==> src/rtl/mem_pkg.sv <==
// rtl/mem_pkg.sv - shared constants and state type for the program memory loader
//
// Purpose: loader FSM state encoding, header field positions and memory depth.
// Ports:   none (package).

package mem_pkg;

   typedef enum logic [1:0] {
      IDLE = 2'd0,
      DATA = 2'd1,
      CSUM = 2'd2,
      RESP = 2'd3
   } state_e;

   // Header byte: upper nibble is the start address, lower nibble is count-1.
   localparam int HDR_ADDR_MSB = 7;
   localparam int HDR_ADDR_LSB = 4;
   localparam int HDR_CNT_MSB  = 3;
   localparam int HDR_CNT_LSB  = 0;

   localparam int MEM_DEPTH = 16;

endpackage

==> src/rtl/mem_loader_csum.sv <==
// rtl/mem_loader_csum.sv - running mod-2^WIDTH checksum accumulator
//
// Purpose: accumulates bytes of a frame; the frame is good when the total is zero.
// Ports:
//   clk, rst_n   clock, asynchronous active-low reset
//   clr          restart the sum (applied before a same-cycle add)
//   add          add din into the sum
//   din          byte to add
//   is_zero      registered sum equals zero

module mem_loader_csum #(
   parameter int WIDTH = 8
) (
   input  logic             clk,
   input  logic             rst_n,
   input  logic             clr,
   input  logic             add,
   input  logic [WIDTH-1:0] din,
   output logic             is_zero
);

   logic [WIDTH-1:0] sum_q;
   logic [WIDTH-1:0] sum_d;

   // clr together with add loads din directly, used for the header byte.
   always_comb begin
      sum_d = (clr ? '0 : sum_q) + (add ? din : '0);
   end

   always_ff @(posedge clk or negedge rst_n) begin
      if (!rst_n) begin
         sum_q <= '0;
      end else begin
         sum_q <= sum_d;
      end
   end

   assign is_zero = (sum_q == '0);

endmodule

==> src/rtl/mem_loader.sv <==
// rtl/mem_loader.sv - framed byte stream to program RAM write cycles
//
// Purpose: parses header/data/checksum frames and issues one RAM write per data
//          byte, holding the CPU halted (busy) while a frame is in progress.
// Ports:
//   clk, rst_n           clock, asynchronous active-low reset
//   in_valid/in_ready    byte handshake, in_data is the byte
//   abort                drop the current frame, no response pulse
//   wr_en/wr_addr/wr_data RAM write port, one cycle after each data byte
//   busy                 frame in progress (CPU halt)
//   done / err           one-cycle response: checksum good / bad

module mem_loader
   import mem_pkg::*;
#(
   parameter int WIDTH  = 8,
   parameter int ADDR_W = 4
) (
   input  logic              clk,
   input  logic              rst_n,
   input  logic              in_valid,
   output logic              in_ready,
   input  logic [WIDTH-1:0]  in_data,
   input  logic              abort,
   output logic              wr_en,
   output logic [ADDR_W-1:0] wr_addr,
   output logic [WIDTH-1:0]  wr_data,
   output logic              busy,
   output logic              done,
   output logic              err
);

   localparam logic [ADDR_W-1:0] PTR_ONE = 1;

   state_e            state_q, state_d;
   logic [ADDR_W-1:0] ptr_q, ptr_d;
   logic [ADDR_W-1:0] rem_q, rem_d;
   logic              wr_en_q, wr_en_d;
   logic [ADDR_W-1:0] wr_addr_q, wr_addr_d;
   logic [WIDTH-1:0]  wr_data_q, wr_data_d;
   logic              sum_clr, sum_add, sum_zero;
   logic              xfer;

   assign in_ready = (state_q != RESP);
   assign xfer     = in_valid && in_ready;

   always_comb begin
      state_d   = state_q;
      ptr_d     = ptr_q;
      rem_d     = rem_q;
      wr_en_d   = 1'b0;
      wr_addr_d = wr_addr_q;
      wr_data_d = wr_data_q;
      sum_clr   = 1'b0;
      sum_add   = 1'b0;

      // abort wins over any byte offered in the same cycle.
      if (abort) begin
         state_d = IDLE;
         rem_d   = '0;
         sum_clr = 1'b1;
      end else begin
         unique case (state_q)
            IDLE: begin
               if (xfer) begin
                  ptr_d   = in_data[HDR_ADDR_MSB:HDR_ADDR_LSB];
                  rem_d   = in_data[HDR_CNT_MSB:HDR_CNT_LSB];
                  sum_clr = 1'b1;
                  sum_add = 1'b1;
                  state_d = DATA;
               end
            end
            DATA: begin
               if (xfer) begin
                  wr_en_d   = 1'b1;
                  wr_addr_d = ptr_q;
                  wr_data_d = in_data;
                  ptr_d     = ptr_q + PTR_ONE;
                  sum_add   = 1'b1;
                  if (rem_q == '0) begin
                     state_d = CSUM;
                  end else begin
                     rem_d = rem_q - PTR_ONE;
                  end
               end
            end
            CSUM: begin
               if (xfer) begin
                  sum_add = 1'b1;
                  state_d = RESP;
               end
            end
            RESP: begin
               state_d = IDLE;
            end
            default: begin
               state_d = IDLE;
            end
         endcase
      end
   end

   always_ff @(posedge clk or negedge rst_n) begin
      if (!rst_n) begin
         state_q   <= IDLE;
         ptr_q     <= '0;
         rem_q     <= '0;
         wr_en_q   <= 1'b0;
         wr_addr_q <= '0;
         wr_data_q <= '0;
      end else begin
         state_q   <= state_d;
         ptr_q     <= ptr_d;
         rem_q     <= rem_d;
         wr_en_q   <= wr_en_d;
         wr_addr_q <= wr_addr_d;
         wr_data_q <= wr_data_d;
      end
   end

   mem_loader_csum #(
      .WIDTH (WIDTH)
   ) u_csum (
      .clk     (clk),
      .rst_n   (rst_n),
      .clr     (sum_clr),
      .add     (sum_add),
      .din     (in_data),
      .is_zero (sum_zero)
   );

   // RESP holds the final sum, so the response decodes straight from state.
   assign wr_en   = wr_en_q;
   assign wr_addr = wr_addr_q;
   assign wr_data = wr_data_q;
   assign busy    = (state_q != IDLE);
   assign done    = (state_q == RESP) && sum_zero;
   assign err     = (state_q == RESP) && !sum_zero;

endmodule

==> config.mk <==
export PLATFORM = asap7
export DESIGN_NAME = mem_loader
export DESIGN_NICKNAME = d
export VERILOG_FILES = /design/src/rtl/mem_pkg.sv /design/src/rtl/mem_loader_csum.sv /design/src/rtl/mem_loader.sv
export SDC_FILE = /design/constraint.sdc
export NUM_CORES = 1
export LEC_CHECK = 0
export ABC_AREA = 1
export CORE_ASPECT_RATIO = 0.6
export CORE_UTILIZATION = 50
export CORNER = BC
export DETAILED_ROUTE_END_ITERATION = 7
export DONT_BUFFER_PORTS = 1
export PLACE_DENSITY_LB_ADDON = 0.2
export SLEW_MARGIN = 20
export SYNTH_ARGS = -nofsm -noshare
export SYNTH_HDL_FRONTEND = slang
export SYNTH_SLANG_ARGS = --single-unit
==> constraint.sdc <==
# times in ps, capacitances in fF
create_clock -name clk -period 330 [get_ports clk]
set_clock_uncertainty 15 [all_clocks]
set_input_delay 49.5 -clock clk [delete_from_list [all_inputs] [get_ports clk]]
set_output_delay 49.5 -clock clk [all_outputs]
set_load 2 [all_outputs]
==> results_dict.tcl, run 1 <==
set metrics [dict create \
    rr_worst_depth 9 \
    die_h_um 8.20 \
    synth-simple-area-share 0.277 \
    rrSetupSlack_ps 30 \
    drc 0 \
    grt_usage 0.0737 \
    coreArea_sq_um 60.9 \
    cp_max_fo 9 \
    wl_m3_um 223 \
    avgSynthCellArea_sq_um 0.133 \
    synthDistinctLibCells 30 \
    multi_input_area_sq_um 17.8 \
    yosys_warnings 1 \
    grt_pass1_vias 1859 \
    clockRootBuffer "BUFx2" \
    syn_to_final_growth_pct 10.2 \
    dp.cells 311 \
    final-setup-viol-count 0 \
    drt_iter0_markers 32 \
    hold_path_end "wr_data[1]" \
    min_from "in_data[1]" \
    power_leakage_uw 0.0176 \
    totalPowerFinal_uw 523 \
    drv_cap 0 \
    row_count 22 \
    route.vias.total 2082 \
    avgRoutedWirePerCell_um 1.81 \
    slowest_stage "DFFASRHQNx1" \
    max_stage_delay_ps 61 \
    clkTransAtPathRegs_ps 25 \
    start_util 0.525 \
    antenna_cells 0 \
    synth_compound_area_frac 0.183 \
    synth_comb_area_leader "simple AND/OR/NAND/NOR gates" \
    ir_drop_mv 7.40 \
    hpwl_um 464 \
    post-route-period-util 0.909 \
    final_area_sq_um 35.3 \
    wl_m4_um 73 \
    seq_area_frac_synth 0.367 \
    hold_viol 0 \
    cts_buffer_depth 2 \
    p_per_area_nw_per_um2 14800 \
    io_buffers 0 \
    worstMarginPinSlew_ps 105 \
    ant_nets 0 \
    wl_m2_um 262 \
    place_area_sq_um 34.2 \
    crit_chain "OAI21x1 > NOR2x2 > NAND2x1 > NOR2x2 > FAx1 > AOI21x1 > AOI21x1 > OAI21x1 > XOR2x2" \
    status "finished, final reports clean" \
    cts_buffers 5 \
    synth_fa_ha_area_frac 0.0105 \
    ctsResizeCount 0 \
    regArea_sq_um 11.8 \
    syn-cell-area_sq_um 32.0 \
    viasPerCell 6.47 \
    n_fill_cell 336 \
    hold_depth 2 \
    grt_overflow 0 \
    cts_tree "done" \
    finalMaxSlewViolations 0 \
    regToRegStartpoint "state_q[0]" \
    fmax_mhz 3330 \
    required_ps 340 \
    drive_gt1_frac 0.191 \
    critical_path_class "register to register" \
    grt_pass1_wl_um 934 \
    worstReg2RegEnd "u_csum.sum_q[6]" \
    grt_start_max_net_pins 32 \
    finalSetupTns_ps 0 \
    die_w_um 12.3 \
    fin_cells 322 \
    die-area_sq_um 101 \
    cts.sinks 31 \
    grt_setup_unrepaired "false" \
    routabilityCongestion 0.545 \
    worstPathArrival_ps 310 \
    synth-seq-cells 31 \
    worstSetupStartpointType "register" \
    min_path_type "input port to register" \
    ioPinCount 29 \
    cp-end-kind "register" \
    synth-xor-area-share 0.0856 \
    synth_cells 241 \
    insertion_delay_ps 38 \
    drtPass1Iterations 3 \
    post-cts-setup-buffer-count 0 \
    fin_nets 290 \
    fin_crit_ps 300 \
    finalWirelength_um 582 \
    htreeDepth 2 \
    relSlewSlack 0.672 \
]
## cell type report
type,count,share of cell area
tie,31,0.0384
timing repair buffer,6,0.0136
clock buffer,7,0.0219
clock inverter,1,0.00207
multi-input combinational,162,0.505
sequential,31,0.333
inverter,40,0.0500
tap,44,0.0364
## power breakdown
| group | internal, uW | switching [uW] |
|---|---|---|
| Combinational | 82.8 | 123 |
| Clock | 55.9 | 52.1 |
| Sequential | 185 | 23.9 |
## layout by cell type (no fill, tap or decap), types with 11 or more instances in the layout
master,synthesis,final
INVx1,39,39
DFFASRHQNx1,31,31
TIEHIx1,1,31
NAND2x1,25,25
NOR2x1,24,24
AO21x1,22,22
AND3x1,13,13
OAI21x1,11,11
XOR2x2,11,11
## cells in the mapped netlist
cell / count / area (sq um)
XOR2x2: 11 / 1.76
OAI22x1: 1 / 0.146
XOR2x1: 1 / 0.175
BUFx2: 5 / 0.365
AO21x1: 22 / 1.92
OA211x2: 1 / 0.117
OAI21x1: 11 / 1.28
INVx1: 39 / 1.71
NOR2x1: 24 / 2.10
XNOR2x2: 5 / 0.802
NAND2x2: 4 / 0.583
NAND3x1: 7 / 1.12
INVx2: 1 / 0.0583
AOI21x1: 8 / 0.933
AND5x1: 1 / 0.117
NOR2x2: 3 / 0.437
AND3x1: 13 / 1.14
MAJx2: 1 / 0.131
AND2x2: 5 / 0.437
AO22x1: 2 / 0.262
AOI22x1: 1 / 0.146
OA21x2: 8 / 0.816
TIEHIx1: 1 / 0.0437
BUFx6f: 2 / 0.292
AND4x1: 1 / 0.102
NOR3x1: 4 / 0.642
FAx1: 1 / 0.204
AO32x1: 2 / 0.233
NAND2x1: 25 / 2.19
DFFASRHQNx1: 31 / 11.8
## worst max path at each step
stage,to,slack (ps),cells after the start,from
6_report,u_csum.sum_q[6],30,9,state_q[0]
5_1_grt,u_csum.sum_q[6],19,9,state_q[0]
4_1_cts,u_csum.sum_q[6],31,9,state_q[0]
3_5_place_dp,u_csum.sum_q[6],36,9,state_q[0]
3_3_place_gp,u_csum.sum_q[6],44,9,state_q[0]
2_1_floorplan,u_csum.sum_q[6],55,9,state_q[0]
## routing by layer
metal / vias up / GRT usage / part of all wire
M5: 0 / 0.0210 / 0.038
M3: 126 / 0.109 / 0.38
M4: 25 / 0.0357 / 0.13
M1: 807 / - / -
M6: 0 / 0 / 0
M2: 1124 / 0.202 / 0.45
M7: - / 0 / 0
## logic make-up after synthesis
family,count (synthesis)
XOR/XNOR,17
flip-flops,31
AND/OR/NAND/NOR,87
buffers and inverters,47
adder cells (fa/ha/maj),2
other,1
AO/OA/AOI/OAI,56
## critical path: cells and delay by family (launching register included)
| family | cells | cell delay (ps) |
|---|---|---|
| AO/OA/AOI/OAI | 4 | 73 |
| XOR/XNOR | 1 | 24 |
| flip-flops | 1 | 61 |
| adder cells (fa/ha/maj) | 1 | 28 |
| AND/OR/NAND/NOR | 3 | 81 |
## per-stage QoR
stage | utilization | hold WS, ps | worst slack [ps]
floorplan | - | 17.6 | 54.8
global placement | 0.561 | 18.6 | 43.7
detailed placement | 0.561 | 18.5 | 35.9
CTS | 0.579 | 2.93 | 30.8
global route | 0.579 | 0.730 | 18.6
finish | 0.579 | 3.04 | 30.1
## sequential cells by signal, indices dropped and copies added, names as in the netlist
| register | count |
|---|---|
| ptr_q | 4 |
| wr_data | 8 |
| rem_q | 4 |
| state_q | 2 |
| u_csum.sum_q | 8 |
| wr_en | 1 |
| wr_addr | 4 |
## what timing repair did
item,CTS,global route
hold buffers,3,0
endpoints found under the setup margin,0,0
hold endpoints to repair,33,0
(Power assumes the default switching activity.)
==> inputs of run 2 (changes only) <==
- CELL_PAD_IN_SITES_DETAIL_PLACEMENT: unset -> 0
- CELL_PAD_IN_SITES_GLOBAL_PLACEMENT: unset -> 1
- MAX_ROUTING_LAYER: unset -> M5
==> run 2 against run 1 <==
Against the previous run:
- global-route usage is 2.2 points higher
- count of clock-buffer cells in the layout stayed put
- design area stayed put
- worst hold slack better by 0.18 ps
- power is 0.12% lower
- first-iteration DRC count is 28% lower
- via count is 1.0% higher
- clock power hardly changed
- maximum frequency is 1.9% higher
- cell count stayed put
- critical path type unchanged
==> results_dict.tcl, run 2 (synthesis results as in run 1) <==
set metrics [dict create \
    clockRootBuffer "BUFx2" \
    wl_m2_um 265 \
    finalMaxSlewViolations 0 \
    drt_iter0_markers 23 \
    grt_setup_unrepaired "false" \
    grt_overflow 0 \
    finalSetupTns_ps 0 \
    io_buffers 0 \
    cp-startpoint "state_q[0]" \
    layout_common_cells "39 x INVx1, 31 x DFFASRHQNx1, 31 x TIEHIx1" \
    drive_gt1_frac 0.191 \
    grt_pass1_wl_um 922 \
    avgRoutedWirePerCell_um 1.81 \
    wl_m4_um 68 \
    worstReg2RegEnd "u_csum.sum_q[6]" \
    grt_usage 0.0953 \
    slowest_stage "DFFASRHQNx1" \
    finalWirelength_um 582 \
    cp_max_fo 9 \
    cts_tree "done" \
    antenna_cells 0 \
    start_util 0.525 \
    ant_nets 0 \
    ir_drop_mv 7.49 \
    die-area_sq_um 101 \
    post-cts-setup-buffer-count 0 \
    routabilityCongestion 0.615 \
    insertion_delay_ps 38 \
    worstSetupStartpointType "register" \
    critical_path_class "register to register" \
    cts_buffer_depth 2 \
    rrSetupSlack_ps 36 \
    drv_cap 0 \
    clkTransAtPathRegs_ps 24 \
    cts.sinks 31 \
    drc 0 \
    hold_viol 0 \
    fin_crit_ps 294 \
    max_stage_delay_ps 61 \
    worstPathArrival_ps 308 \
    grt_pass1_vias 1846 \
    viasPerCell 6.53 \
    min_path_type "input port to register" \
    ioPinCount 29 \
    post-route-period-util 0.892 \
    route.vias.total 2103 \
    die_h_um 8.20 \
    fmax_mhz 3400 \
    die_w_um 12.3 \
    min_from "in_data[5]" \
    drtPass1Iterations 3 \
    worstMarginPinSlew_ps 109 \
    pre_cts_slack_ps 37.6 \
    crit_chain "OAI21x1 > NOR2x2 > NAND2x1 > NOR2x2 > FAx1 > AOI21x1 > AOI21x1 > OAI21x1 > XOR2x2" \
    power_leakage_uw 0.0176 \
    grt_start_max_net_pins 32 \
    crit_end "u_csum.sum_q[6]" \
    postCtsHoldBufs 3 \
    htreeDepth 2 \
    syn_to_final_growth_pct 10.2 \
    cts_buffers 5 \
    layout.cells.most_common "INVx1" \
    cp-end-kind "register" \
    p_per_area_nw_per_um2 14800 \
    n_fill_cell 346 \
    fin_nets 290 \
    relSlewSlack 0.660 \
    required_ps 343 \
    status "finished, final reports clean" \
    ctsResizeCount 0 \
    coreArea_sq_um 60.9 \
    final-setup-viol-count 0 \
    row_count 22 \
    regToRegStartpoint "state_q[0]" \
    hpwl_um 464 \
    rr_worst_depth 9 \
    wl_m3_um 225 \
    fin_ws_ps 35.6 \
]
[run 2: cell counts in the layout (fill, tap and decap cells not counted)]
Identical to the previous run, type by type.
[run 2: critical path: cells and delay by family (launching register included)]
kind            cells  cell delay (ps)
simple gates        3               81
compound gates      4               73
flops               1               61
fa+ha+maj           1               27
xor+xnor            1               24
[run 2: power breakdown]
group | total, uW | switching [uW] | internal [uW]
registers | 209 | 23.5 | 185
logic | 205 | 123 | 82.8
clock network | 108 | 52.3 | 56.0
[run 2: stage by stage]
stage	utilization	instances	total power (uW)	instance area [sq um]	hold WS, ps
2_1_floorplan	-	271	401	33.3	17.6
6_report	0.579	322	522	35.3	3.22
4_1_cts	0.579	322	525	35.3	2.53
3_3_place_gp	0.561	311	415	34.2	19.2
3_5_place_dp	0.561	311	415	34.2	19.0
5_1_grt	0.579	322	541	35.3	0.426
[run 2: how the worst min path moves through the flow]
stage / to / slack [ps] / depth (start not counted)
2_1_floorplan: ptr_q[0] / 18 / 0
3_3_place_gp: wr_data[6] / 19 / 0
3_5_place_dp: wr_data[4] / 19 / 0
4_1_cts: wr_data[5] / 3 / 2
5_1_grt: wr_data[5] / 0.4 / 2
6_report: wr_data[5] / 3 / 2
[run 2: layer usage]
layer	up-vias	global-route usage	share of wire
M1	807	-	-
M2	1136	0.201	0.46
M3	136	0.114	0.39
M4	24	0.0277	0.12
M5	0	0.0206	0.040
M6	0	-	0
M7	-	-	0
[run 2: final cells by class]
class | count | area, sq um | area share
clock buffer | 7 | 0.773 | 0.0219
clock inverter | 1 | 0.0729 | 0.00207
inverter | 40 | 1.76 | 0.0500
multi-input combinational | 162 | 17.8 | 0.505
sequential | 31 | 11.8 | 0.333
tap | 44 | 1.28 | 0.0364
tie | 31 | 1.36 | 0.0384
timing repair buffer | 6 | 0.481 | 0.0136
==> inputs of run 3 (changes only) <==
- CORE_MARGIN: unset -> 2.5
==> run 3 against run 2 <==
Against the previous run:
- worst setup slack got worse by 4.1 ps
- clock power barely moved
- die area rose by 70%
- global-route usage fell by 3.5 points
- non-clock buffer count did not move
- critical path type unchanged
- critical endpoint unchanged
- highest routed layer unchanged
==> results_dict.tcl, run 3 (synthesis results as in run 1) <==
set metrics [dict create \
    drtPass1Iterations 2 \
    cts.sinks 31 \
    drv_cap 0 \
    ant_nets 0 \
    cts_buffer_depth 2 \
    finalMaxSlewViolations 0 \
    avgRoutedWirePerCell_um 1.99 \
    totalPowerFinal_uw 524 \
    fmax_mhz 3350 \
    die-area_sq_um 172 \
    io_buffers 0 \
    post-cts-setup-buffer-count 0 \
    layout.cells.most_common "INVx1" \
    row_count 22 \
    wl_m2_um 275 \
    grt_start_max_net_pins 32 \
    layout_common_cells "39 x INVx1, 31 x DFFASRHQNx1, 31 x TIEHIx1" \
    ir_drop_mv 7.50 \
    final-setup-viol-count 0 \
    insertion_delay_ps 38 \
    min_path_type "input port to register" \
    clockRootBuffer "BUFx2" \
    worstSetupStartpointType "register" \
    pre_cts_slack_ps 36.5 \
    ioPinCount 29 \
    relSlewSlack 0.669 \
    regArea_sq_um 11.8 \
    fin_crit_ps 298 \
    coreArea_sq_um 60.9 \
    grt_pass1_vias 1909 \
    wl_m4_um 79 \
    fin_nets 290 \
    post-route-period-util 0.905 \
    drt_iter0_markers 61 \
    multi_input_area_sq_um 17.8 \
    fin_ws_ps 31.5 \
    htreeDepth 2 \
    grt_pass1_wl_mm 1.00 \
    grt_overflow 0 \
    start_util 0.525 \
    drive_gt1_frac 0.191 \
    n_fill_cell 353 \
    routabilityCongestion 0.592 \
    finalWirelength_um 640 \
    viasPerCell 6.59 \
    die_h_um 11.2 \
    die_w_um 15.3 \
    hpwl_um 522 \
    grt_setup_unrepaired "false" \
    drc 0 \
    critical_path_class "register to register" \
    antenna_cells 0 \
    required_ps 340 \
    worstPathArrival_ps 309 \
    cp-end-kind "register" \
    clkTransAtPathRegs_ps 24 \
    p_per_area_nw_per_um2 14900 \
    dp.cells 311 \
    worstMarginPinSlew_ps 106 \
    cts_tree "done" \
    grt_usage 0.0606 \
    hold_viol 0 \
    status "finished, final reports clean" \
    highest_layer "M5" \
    cp_max_fo 9 \
    power_leakage_uw 0.0176 \
    cts_buffers 5 \
    route.vias.total 2123 \
    syn_to_final_growth_pct 10.2 \
    fin_cells 322 \
    wl_m3_um 258 \
    finalSetupTns_ps 0 \
]
-- run 3: through the flow --
stage / utilization / instance area, sq um / hold WS, ps
after floorplan: - / 33.3 / 17.6
after global placement: 0.561 / 34.2 / 18.6
after detailed placement: 0.561 / 34.2 / 18.6
after CTS: 0.579 / 35.3 / 2.95
after global routing: 0.579 / 35.3 / 1.85
final: 0.579 / 35.3 / 3.80
-- run 3: worst max-delay path, stage by stage (launching register included) --
cell and delay (ps):
DFFASRHQNx1 61, OAI21x1 37, NOR2x2 33, NAND2x1 29, NOR2x2 18, FAx1 28, AOI21x1 14, AOI21x1 14
OAI21x1 9, XOR2x2 24
-- run 3: layout make-up --
cell class	count	share of cell area
clock inverters	1	0.00207
flip-flops and latches	31	0.333
repair buffers	6	0.0136
clock buffers	7	0.0219
well taps	44	0.0364
inverters	40	0.0500
tie cells	31	0.0384
multi-input cells	162	0.505
-- run 3: path summary, 6_finish.rpt --
path / end / depth (start not counted) / startpoint / slack [ps]
max: u_csum.sum_q[6] / 9 / state_q[0] / 32
min: wr_data[5] / 2 / in_data[5] / 4
max reg2reg: u_csum.sum_q[6] / 9 / state_q[0] / 32
min reg2reg: ptr_q[2] / 1 / ptr_q[2] / 25
max in group asynchronous: wr_data[6] / 1 / rst_n / 266
min in group asynchronous: wr_en / 1 / rst_n / 8
-- run 3: what timing repair did --
action,4_1_cts,5_1_grt
hold endpoints to repair,33,0
setup endpoints to repair,0,0
gates resized for setup,0,0
hold buffers,3,0
-- run 3: power breakdown --
part	leakage (uW)	internal, uW	total (uW)	switching [uW]
Combinational	0.0135	82.8	207	124
Sequential	0.00346	185	210	24.7
Clock	0.000647	55.9	108	52.1
-- run 3: routing by layer --
layer  GRT usage  up-vias
M7             -        -
M6             -        0
M3        0.0772      116
M5        0.0117        0
M4        0.0274       25
M2         0.113     1175
M1             -      807
